--- src/rtl/move_executor.sv ---
`default_nettype none
// ============================================================================
// Module      : move_executor
// Description : Executes one cube move on six face stepper drivers (STEP/DIR/EN).
//               Optional post-move settle dwell is enabled by MOVE_SETTLE_EN.
// Revision    : 1.0 - initial release
// ============================================================================
module move_executor #(
    parameter int STEP_HALF_PERIOD  = 500,
    parameter int STEPS_PER_QUARTER = 50,
    parameter int DIR_SETUP         = 100,
    parameter int SETTLE_CYCLES     = 10000
) (
    input  logic       clock,
    input  logic       reset,
    input  logic       start_move,
    input  logic [3:0] next_move,
    output logic       move_done,
    output logic       busy,
    output logic [5:0] motor_step,
    output logic [5:0] motor_dir,
    output logic [5:0] motor_en
);

    typedef enum logic [2:0] {
        S_IDLE    = 3'd0,
        S_SETUP   = 3'd1,
        S_STEP_HI = 3'd2,
        S_STEP_LO = 3'd3,
        S_SETTLE  = 3'd4,
        S_DONE    = 3'd5
    } state_t;

    localparam int c_TMAX_BASE = (DIR_SETUP > STEP_HALF_PERIOD) ? DIR_SETUP : STEP_HALF_PERIOD;
`ifdef MOVE_SETTLE_EN
    localparam int c_TMAX = (SETTLE_CYCLES > c_TMAX_BASE) ? SETTLE_CYCLES : c_TMAX_BASE;
`else
    localparam int c_TMAX = c_TMAX_BASE + 0 * SETTLE_CYCLES;
`endif
    localparam int c_TW = (c_TMAX > 1) ? $clog2(c_TMAX) : 1;
    localparam int c_CW = $clog2(STEPS_PER_QUARTER + 1);

    localparam logic [c_TW-1:0] c_SETUP_LAST = c_TW'(DIR_SETUP - 1);
    localparam logic [c_TW-1:0] c_HALF_LAST  = c_TW'(STEP_HALF_PERIOD - 1);
`ifdef MOVE_SETTLE_EN
    localparam logic [c_TW-1:0] c_SETTLE_LAST = c_TW'(SETTLE_CYCLES - 1);
`endif
    localparam logic [c_CW-1:0] c_STEPS = c_CW'(STEPS_PER_QUARTER);

    state_t            r_state, w_state_next;
    logic [c_TW-1:0]   r_timer, w_timer_next;
    logic [c_CW-1:0]   r_count, w_count_next, w_count_inc;
    logic [2:0]        r_face, w_face_next;
    logic [5:0]        r_step, w_step_next;
    logic [5:0]        r_en, w_en_next;
    logic [5:0]        r_dir, w_dir_next;
    logic              r_done, w_done_next;

    logic              w_dec_valid;
    logic              w_dec_dir;
    logic [2:0]        w_dec_face;
    logic [5:0]        w_dec_onehot;
    logic [5:0]        w_face_onehot;

    // Codes 1-6 are clockwise faces 0-5, 7-12 counter-clockwise; the rest are no-ops.
    always_comb begin
        w_dec_valid = 1'b0;
        w_dec_dir   = 1'b0;
        w_dec_face  = 3'd0;
        if (next_move >= 4'd1 && next_move <= 4'd6) begin
            w_dec_valid = 1'b1;
            w_dec_dir   = 1'b1;
            w_dec_face  = 3'(next_move - 4'd1);
        end else if (next_move >= 4'd7 && next_move <= 4'd12) begin
            w_dec_valid = 1'b1;
            w_dec_dir   = 1'b0;
            w_dec_face  = 3'(next_move - 4'd7);
        end
    end

    assign w_dec_onehot  = 6'b000001 << w_dec_face;
    assign w_face_onehot = 6'b000001 << r_face;
    assign w_count_inc   = r_count + 1'b1;

    always_comb begin
        w_state_next = r_state;
        w_timer_next = r_timer;
        w_count_next = r_count;
        w_face_next  = r_face;
        w_step_next  = r_step;
        w_en_next    = r_en;
        w_dir_next   = r_dir;
        w_done_next  = 1'b0;
        case (r_state)
            S_IDLE: begin
                if (start_move) begin
                    if (w_dec_valid) begin
                        w_state_next = S_SETUP;
                        w_face_next  = w_dec_face;
                        w_en_next    = w_dec_onehot;
                        w_dir_next   = (r_dir & ~w_dec_onehot) | (w_dec_dir ? w_dec_onehot : 6'b0);
                        w_timer_next = '0;
                        w_count_next = '0;
                    end else begin
                        w_state_next = S_DONE;
                    end
                end
            end
            S_SETUP: begin
                if (r_timer == c_SETUP_LAST) begin
                    w_state_next = S_STEP_HI;
                    w_timer_next = '0;
                    w_step_next  = w_face_onehot;
                end else begin
                    w_timer_next = r_timer + 1'b1;
                end
            end
            S_STEP_HI: begin
                if (r_timer == c_HALF_LAST) begin
                    w_state_next = S_STEP_LO;
                    w_timer_next = '0;
                    w_step_next  = 6'b0;
                end else begin
                    w_timer_next = r_timer + 1'b1;
                end
            end
            S_STEP_LO: begin
                if (r_timer == c_HALF_LAST) begin
                    w_timer_next = '0;
                    w_count_next = w_count_inc;
                    if (w_count_inc == c_STEPS) begin
`ifdef MOVE_SETTLE_EN
                        w_state_next = S_SETTLE;
`else
                        w_state_next = S_DONE;
                        w_en_next    = 6'b0;
`endif
                    end else begin
                        w_state_next = S_STEP_HI;
                        w_step_next  = w_face_onehot;
                    end
                end else begin
                    w_timer_next = r_timer + 1'b1;
                end
            end
`ifdef MOVE_SETTLE_EN
            S_SETTLE: begin
                if (r_timer == c_SETTLE_LAST) begin
                    w_state_next = S_DONE;
                    w_timer_next = '0;
                    w_en_next    = 6'b0;
                end else begin
                    w_timer_next = r_timer + 1'b1;
                end
            end
`endif
            S_DONE: begin
                // The completion pulse lands in the first IDLE cycle.
                w_state_next = S_IDLE;
                w_done_next  = 1'b1;
                w_timer_next = '0;
                w_count_next = '0;
                w_en_next    = 6'b0;
                w_step_next  = 6'b0;
            end
            default: begin
                w_state_next = S_IDLE;
                w_en_next    = 6'b0;
                w_step_next  = 6'b0;
            end
        endcase
    end

    always_ff @(posedge clock) begin
        if (reset) begin
            r_state <= S_IDLE;
            r_timer <= '0;
            r_count <= '0;
            r_face  <= 3'd0;
            r_step  <= 6'b0;
            r_en    <= 6'b0;
            r_dir   <= 6'b0;
            r_done  <= 1'b0;
        end else begin
            r_state <= w_state_next;
            r_timer <= w_timer_next;
            r_count <= w_count_next;
            r_face  <= w_face_next;
            r_step  <= w_step_next;
            r_en    <= w_en_next;
            r_dir   <= w_dir_next;
            r_done  <= w_done_next;
        end
    end

    assign busy       = (r_state != S_IDLE);
    assign move_done  = r_done;
    assign motor_step = r_step;
    assign motor_en   = r_en;
    assign motor_dir  = r_dir;

endmodule
`default_nettype wire
--- config.mk ---
export PLATFORM = asap7
export DESIGN_NAME = move_executor
export DESIGN_NICKNAME = d
export VERILOG_FILES = /design/src/rtl/move_executor.sv
export SDC_FILE = /design/constraint.sdc
export NUM_CORES = 1
export LEC_CHECK = 0
export BUFFER_PORTS_ARGS = -buffer_cell BUFx2_ASAP7_75t_R
export CORE_MARGIN = 3
export CORE_UTILIZATION = 50
export CORNER = TC
export CTS_CLUSTER_DIAMETER = 20
export DETAILED_ROUTE_END_ITERATION = 16
export PLACE_DENSITY_LB_ADDON = 0.05
export REMOVE_ABC_BUFFERS = 1
export SLEW_MARGIN = 30
export SYNTH_ARGS = -nofsm -noshare
export SYNTH_HDL_FRONTEND = slang
export SYNTH_SLANG_ARGS = --single-unit
--- constraint.sdc ---
# times in ps, capacitances in fF
create_clock -name clock -period 350 [get_ports clock]
set_input_delay 35 -clock clock [delete_from_list [all_inputs] [get_ports clock]]
set_output_delay 35 -clock clock [all_outputs]
set_load 5 [all_outputs]
After elaboration in Yosys (flattened, before gate mapping)
Index checks and enable logic that the tools add are counted.
{"block": "totals", "ff_bits": 40, "input_bits": 7, "out_inout_bits": 20, "elab_cells": 84}
{"block": "classes", "add_sub_neg": 4, "magnitude_cmp": 4, "n_eq_ne": 14, "n_shift": 2, "n_mux": 33, "n_bitwise": 5, "n_reduce_logical": 14}
{"cell": "6-bit 2-to-1 mux", "n": 12}
{"cell": "9-bit 2-to-1 mux", "n": 4}
{"cell": "6-bit one-hot mux with 3 select lines", "n": 2}
{"cell": "9-bit one-hot mux with 4 select lines", "n": 1}
{"cell": "3-bit 2-to-1 mux", "n": 8}
{"cell": "6-bit one-hot mux with 4 select lines", "n": 1}
{"cell": "2-bit inequality test (second input constant)", "n": 7}
{"cell": "3-bit one-hot mux with 4 select lines", "n": 1}
{"cell": "1-bit by 3-bit << shifter with 6-bit output (first input constant)", "n": 2}
{"cell": "5-bit AND reduction", "n": 2}
{"cell": "9-bit by 1-bit adder with 9-bit output (second input constant)", "n": 1}
{"cell": "9-bit by 7-bit == test with 1-bit output (second input constant)", "n": 1}
{"cell": "9-bit == test (second input constant)", "n": 1}
{"cell": "4-bit AND reduction", "n": 2}
{"cell": "6-bit by 1-bit adder with 6-bit output (second input constant)", "n": 1}
{"cell": "6-bit AND", "n": 1}
{"cell": "3-bit by 2-bit == test with 1-bit output (second input constant)", "n": 2}
{"cell": "6-bit == test (second input constant)", "n": 1}
{"cell": "6-bit inverter", "n": 1}
{"cell": "6-bit bitwise OR", "n": 1}
{"cell": "3-bit AND reduction", "n": 2}
{"cell": "3-bit nonzero test", "n": 2}
{"cell": "4-bit by 1-bit >= comparator with 1-bit output (second input constant)", "n": 1}
{"cell": "4-bit by 3-bit >= comparator with 1-bit output (second input constant)", "n": 1}
{"cell": "other kinds (12)", "n": 18}

Depth between registers and ports, before layout
Gate-level depths: netlist of the first run.
{"block": "logic_depth", "word_depth": 8, "ltp_mapped": 8, "mapped_depth_nobuf": 6}

Least setup slack after synthesis of the first run
No wires, ideal clock.
{"block": "synth_path", "path_type": "reg2reg", "from": "register r_timer[6]", "to": "register r_count[2]", "setup_ps": 20.7, "t_arrival_ps": 276.3, "required_time_ps": 329.3, "slack_ps": 53.0, "path_stages_with_launch": 7, "path_buffers": 0, "period_less_slack_ps": 297.0, "path_cell_list": "DFFHQNx1 OR5x1 OR3x1 OR4x1 OA211x2 OA21x2 NOR2x1"}
{"block": "synth_between", "elab_chain_cells": 3}
{"item": "start, declared", "line_no": "51", "rtl": "logic [c_TW-1:0] r_timer, w_timer_next;"}
{"item": "start signal, assigned", "line_no": "186", "rtl": "r_timer <= w_timer_next;"}
{"item": "9-bit == test", "line_no": "128", "rtl": "if (r_timer == c_HALF_LAST) begin"}
{"item": "2-bit inequality test (no line)"}
{"item": "4-bit AND reduction (no line)"}
{"item": "end signal, assigned", "line_no": "187", "rtl": "r_count <= w_count_next;"}
{"item": "end, declared", "line_no": "52", "rtl": "logic [c_CW-1:0] r_count, w_count_next, w_count_inc;"}
No other way between the ends.
A chain may end at the register's enable or synchronous reset.

Final worst setup path of the first run
{"block": "layout_path", "from": "register r_timer[7]", "to": "register r_en[0] (netlist: motor_en[0])"}
{"block": "layout_between", "elab_chain_cells": 3}
{"item": "9-bit == test", "line_no": "128"}
{"item": "2-bit inequality test (no line)"}
{"item": "5-bit AND reduction (no line)"}
{"item": "end signal, assigned", "line_no": "190", "rtl": "r_en <= w_en_next;"}
{"item": "end, declared", "line_no": "55", "rtl": "logic [5:0] r_en, w_en_next;"}
No other way between the ends.

==> results.py, run 1 <==
metrics = {
    "placement": {
        "port_buffers": 26,
        "gp_congestion": 0.546,
        "placed_cells": 353,
        "dpl.hpwl_um": 474,
    },
    "die": {
        "die_area_sq_um": 200,
        "fp.dieH_um": 14.1,
        "num_rows": 29,
        "die_w_um": 14.1,
        "ios": 27,
        "coreArea_sq_um": 63.4,
        "start_util": 0.521,
    },
    "setup_path": {
        "worstSetupStartpointType": "register",
        "crit_required_ps": 394,
        "cp_max_fo": 7,
        "crit_type": "reg -> reg",
        "end_kind": "register",
        "r2r_slack_ps": 26,
        "crit_arrival_ps": 369,
    },
    "pwr": {
        "vdd_ir_drop_max_mv": 2.81,
        "power_frac_clock": 0.182,
        "leakage_nw": 33.2,
        "comb_power_share": 0.449,
        "power_density_nw_per_um2": 12900,
        "internal_power_mw": 0.290,
        "p_seq_frac": 0.369,
        "p_sw_frac": 0.394,
        "power_mw": 0.480,
        "p_switching_mw": 0.189,
    },
    "final_layout": {
        "antenna_cells": 0,
        "fin_cells": 361,
        "register_area_sq_um": 11.7,
        "drive_gt1_frac": 0.317,
        "syn2layout_area_growth_pct": 12.5,
        "nets": 309,
        "nFillCells": 364,
        "multiInputGateArea_sq_um": 18.4,
    },
    "sta": {
        "min_period_over_period": 0.927,
        "clock.fmax_mhz": 3080,
        "hold_viol": 0,
        "worst_pin_slew_ps": 110,
        "slew_viol_final": 0,
        "setup_viol": 0,
        "final.setup_skew_ps": 5.23,
        "min_period_ps": 324,
        "rsz0062_at_grt": "no",
        "setup_tns_ps": 0,
        "maxSlewHeadroom": 0.657,
    },
    "synth": {
        "seq_area_frac_synth": 0.353,
        "synth_comb_area_leader": "simple AND/OR/NAND/NOR gates",
        "netlist_instances": 271,
        "synth_fa_ha_area_frac": 0,
        "synth_warnings": 1,
        "synth_area_per_cell_sq_um": 0.122,
        "synth_xor_area_frac": 0.0340,
        "synth-seq-cells": 40,
        "synth_area_leaders": "DFFHQNx1 (35%), AND3x1 (6.9%), NOR2x1 (6.4%)",
        "synthSimpleGateAreaFrac": 0.301,
        "synth-compound-area-share": 0.222,
        "synth_cell_types": 32,
        "synth_top_area_frac": 0.353,
        "syn-cell-area_sq_um": 33.0,
        "yosys.area.top_type": "DFFHQNx1",
    },
    "global_routing": {
        "grt_pass1_vias": 2086,
        "gr-total-overflow": 0,
        "track_usage": 0.0377,
        "grt_max_degree": 17,
        "grt_pass1_wl_um": 985,
    },
    "detailed_routing": {
        "drcViolationCount": 0,
        "drtIter0Drc": 46,
        "dr.pass1.iters": 2,
        "via_count": 2305,
        "wl_um": 606,
        "wl_per_cell_um": 1.68,
        "drtAntennaViolNets": 0,
        "post_drt_via_cell_ratio": 6.39,
    },
    "clocking": {
        "cts.clk_slew.worst_paths_ps": 39,
        "cts_buffers": 5,
        "cts_max_level": 2,
        "cts.sinks": 40,
        "cts_tree": "done",
        "post_cts_resized": 0,
        "clockBufferDepth": 2,
        "clkLatencyLatePin_ps": 55,
        "cts_root_buf": "BUFx2",
        "postCtsSetupBuffers": 0,
        "ctsHoldBuffers": 0,
    },
    "status": {
        "status": "finished clean",
    },
    "min_path": {
        "worst_hold_path_type": "in -> reg",
    },
    "run": {
        "drv_cap": 0,
    },
}
cell usage after synthesis (all sizes together):
cell type and instances:
AND2 12, AND3 26, AND4 2, AND5 1
AO21 16, AO211 1, AO32 3, AOI21 5
AOI211 5, AOI22 1, AOI221 1, BUF 11
DFFHQN 40, INV 42, NAND2 11, NOR2 24
NOR3 2, OA21 12, OA211 13, OA31 1
OAI21 5, OR2 6, OR3 12, OR4 7
OR5 5, XNOR2 2, XOR2 5
metrics by stage:
stage / cell area (sq um) / hold slack (ps) / util / worst slack (ps)
2_1_floorplan: 31.9 / 29.7 / - / 37.5
3_3_place_gp: 36.3 / 58.8 / 0.572 / 31.5
3_5_place_dp: 36.3 / 59.0 / 0.572 / 25.7
4_1_cts: 37.2 / 3.31 / 0.586 / 25.7
5_1_grt: 37.2 / 1.31 / 0.586 / 12.7
6_report: 37.2 / 5.45 / 0.586 / 25.6
critical path, cell delays in order (launching register included):
cell and delay, ps:
DFFHQNx1 72, OR5x1 56, OR3x1 48, AO32x1 48, NOR2x1 34, AND4x1 37, AO21x1 16
logic make-up after synthesis:
logic type	count (synthesis)
buffers and inverters	53
and+or+nand+nor	108
AOI/OAI and AO/OA	63
xor gates and xnor gates	7
DFF	40
final timing paths:
| check | depth (start not counted) | start | to |
|---|---|---|---|
| hold / removal | 2 | reset | motor_en[1]$_SDFFE_PP0P_ |
| hold reg to reg | 1 | motor_dir[5]$_SDFFE_PP0P_ | motor_dir[5]$_SDFFE_PP0P_ |
| setup reg to reg | 6 | r_timer[7]$_SDFFE_PP0P_ | motor_en[0]$_SDFFE_PP0P_ |
| setup / recovery | 6 | r_timer[7]$_SDFFE_PP0P_ | motor_en[0]$_SDFFE_PP0P_ |
cell usage in the layout (no fill, tap or decap), types with 6 or more instances in the layout:
cell / count
DFFHQNx1: 40
BUFx3: 9
OA21x2: 12
AO21x1: 16
OR4x1: 7
INVx1: 41
OA211x2: 13
AND2x2: 11
NOR2x1: 24
NAND2x1: 11
AND3x1: 26
OR2x2: 6
OR3x1: 12
BUFx2: 31
power by group through the flow:
stage	Combinational, mW	Clock [mW]	Sequential (mW)
2_1_floorplan	0.170	0	0.184
3_5_place_dp	0.216	0	0.184
6_report	0.215	0.0873	0.177
3_3_place_gp	0.216	0	0.183
5_1_grt	0.227	0.0930	0.178
4_1_cts	0.217	0.0894	0.177
layer usage:
metal	vias to the layer above	wire length, um	GRT usage	share of wire
M3	84	269	0.0681	0.44
M5	0	9	0.00794	0.015
M1	989	-	-	-
M6	0	0	0	0
M4	16	68	0.0244	0.11
M7	-	0	0	0
M2	1216	259	0.0836	0.43
area by class of cell:
cell class / count / share of cell area
clock buffers: 7 / 0.0208
clock inverters: 1 / 0.00275
inverters: 42 / 0.0498
multi-input cells: 178 / 0.495
flip-flops and latches: 40 / 0.314
well taps: 58 / 0.0455
repair buffers: 35 / 0.0722
sequential cells by signal, summed over array words and instances, names as in the netlist:
| name | cells |
|---|---|
| motor_dir | 6 |
| motor_en | 6 |
| motor_step | 6 |
| move_done | 1 |
| r_count | 6 |
| r_face | 3 |
| r_state | 3 |
| r_timer | 9 |
Note: power is estimated with default switching activity, not from simulation.
==> inputs of run 2 (changes only) <==
RECOVER_POWER = 100   (was default)
SKIP_LAST_GASP = 1   (was default)
==> run 2 against run 1 <==
Against the previous run:
- critical path depth did not move
- combinational power barely moved
- via count unchanged
- total power decreased by 0.26%
- count of clock-buffer cells in the layout stayed put
- critical path type unchanged
- critical endpoint unchanged
- largest cell class unchanged
- largest power group unchanged
==> results.py, run 2 (synthesis gave the netlist of run 1 again) <==
metrics = {
    "detailed_routing": {
        "dr.pass1.iters": 2,
        "wl_um": 606,
        "drtAntennaViolNets": 0,
        "via_count": 2305,
        "drtIter0Drc": 46,
        "post_drt_via_cell_ratio": 6.39,
        "drcViolationCount": 0,
        "wl_per_cell_um": 1.68,
    },
    "setup_path": {
        "crit_path_max_incr_delay_ps": 72,
        "rr_worst_depth": 6,
        "crit_required_ps": 394,
        "path_cells": "OR5x1 > OR3x1 > AO32x1 > NOR2x1 > AND4x1 > AO21x1",
        "worstSetupStartpointType": "register",
        "r2r-end": "motor_en[0]$_SDFFE_PP0P_",
        "crit_slowest_cell": "DFFHQNx1",
        "crit_cells": 6,
        "cp_max_fo": 7,
        "end_kind": "register",
        "r2r_slack_ps": 26,
        "worstSetupStartpoint": "r_timer[7]$_SDFFE_PP0P_",
        "crit_arrival_ps": 369,
        "cp_top_family": "simple AND/OR/NAND/NOR gates",
        "crit_type": "reg -> reg",
        "cp-endpoint": "motor_en[0]$_SDFFE_PP0P_",
        "critPathBufInv": 0,
        "reg2reg_from": "r_timer[7]$_SDFFE_PP0P_",
    },
    "pwr": {
        "leakage_nw": 33.2,
        "vdd_ir_drop_max_mv": 2.81,
        "power_mw": 0.478,
        "power_density_nw_per_um2": 12900,
    },
    "final_layout": {
        "register_area_sq_um": 11.7,
        "multiInputGateArea_sq_um": 18.4,
        "syn2layout_area_growth_pct": 12.5,
        "final_common_cell": "INVx1",
        "regMostFlops": "r_timer",
        "drive_gt1_frac": 0.317,
        "nFillCells": 365,
        "final_cell_mix": "INVx1 (41), DFFHQNx1 (40), BUFx2 (32), AND3x1 (26), NOR2x1 (24)",
        "largest_reg_flops": 9,
        "nets": 309,
        "antenna_cells": 0,
    },
    "global_routing": {
        "grt_pass1_vias": 2086,
        "grt_pass1_wl_um": 985,
        "gr-total-overflow": 0,
        "grt_max_degree": 17,
        "track_usage": 0.0377,
    },
    "die": {
        "die_w_um": 14.1,
        "ios": 27,
        "fp.dieH_um": 14.1,
        "num_rows": 29,
        "die_area_sq_um": 200,
        "start_util": 0.521,
        "coreArea_sq_um": 63.4,
    },
    "clocking": {
        "cts.sinks": 40,
        "cts_tree": "done",
        "clockBufferDepth": 2,
        "postCtsSetupBuffers": 0,
        "ctsHoldBuffers": 0,
        "clkLatencyLatePin_ps": 55,
        "cts_max_level": 2,
        "cts.clk_slew.worst_paths_ps": 39,
        "cts_root_buf": "BUFx2",
        "post_cts_resized": 0,
        "cts_buffers": 5,
    },
    "min_path": {
        "worst_hold_path_type": "in -> reg",
    },
    "status": {
        "status": "finished clean",
    },
    "sta": {
        "setup_viol": 0,
        "final.setup_skew_ps": 5.23,
        "worst_pin_slew_ps": 110,
        "maxSlewHeadroom": 0.657,
        "clock.fmax_mhz": 3080,
        "min_period_over_period": 0.927,
        "min_period_ps": 324,
        "hold_viol": 0,
        "holdWs_ps": 5.45,
        "slew_viol_final": 0,
        "rsz0062_at_grt": "no",
        "fin_ws_ps": 25.6,
        "setup_tns_ps": 0,
    },
    "placement": {
        "dpl.hpwl_um": 474,
        "gp_congestion": 0.546,
        "post-place-ws_ps": 25.7,
        "port_buffers": 26,
    },
    "run": {
        "drv_cap": 0,
    },
}
-- run 2: cell count changes in the layout (fill, tap and decap cells not counted) --
| cell | previous run | this run |
|---|---|---|
| BUFx2 | 31 | 32 |
| BUFx3 | 9 | 8 |
-- run 2: power by group --
| part | internal (mW) | leakage (nW) | switching (mW) | total (mW) |
|---|---|---|---|---|
| combinational | 0.0889 | 23.3 | 0.125 | 0.214 |
| clock | 0.0403 | 1.08 | 0.0470 | 0.0873 |
| sequential | 0.160 | 8.80 | 0.0170 | 0.177 |
-- run 2: metal layers --
layer  wire [um]  track usage
M2           259       0.0836
M5             9      0.00794
M7             0            0
M6             0            0
M4            68       0.0244
M3           269       0.0681
-- run 2: final cells by class --
type | instances | area share
multi-input combinational | 178 | 0.495
sequential | 40 | 0.314
timing repair buffer | 35 | 0.0718
inverter | 42 | 0.0498
tap | 58 | 0.0455
clock buffer | 7 | 0.0208
clock inverter | 1 | 0.00275
-- run 2: how the worst min path moves through the flow --
stage	startpoint	to	slack (ps)	cells past startpoint
global route	reset	motor_en[1]$_SDFFE_PP0P_	1	2
CTS	reset	motor_en[1]$_SDFFE_PP0P_	3	2
floorplan	reset	motor_en[5]$_SDFFE_PP0P_	30	1
global placement	motor_dir[5]$_SDFFE_PP0P_	motor_dir[5]$_SDFFE_PP0P_	59	1
detailed placement	motor_dir[5]$_SDFFE_PP0P_	motor_dir[5]$_SDFFE_PP0P_	59	1
finish	reset	motor_en[1]$_SDFFE_PP0P_	5	2
-- run 2: stage by stage --
step,utilization,cells,instance area [sq um]
6_report,0.586,361,37.2
3_3_place_gp,0.572,353,36.3
5_1_grt,0.586,361,37.2
2_1_floorplan,-,260,31.9
3_5_place_dp,0.572,353,36.3
4_1_cts,0.586,361,37.2
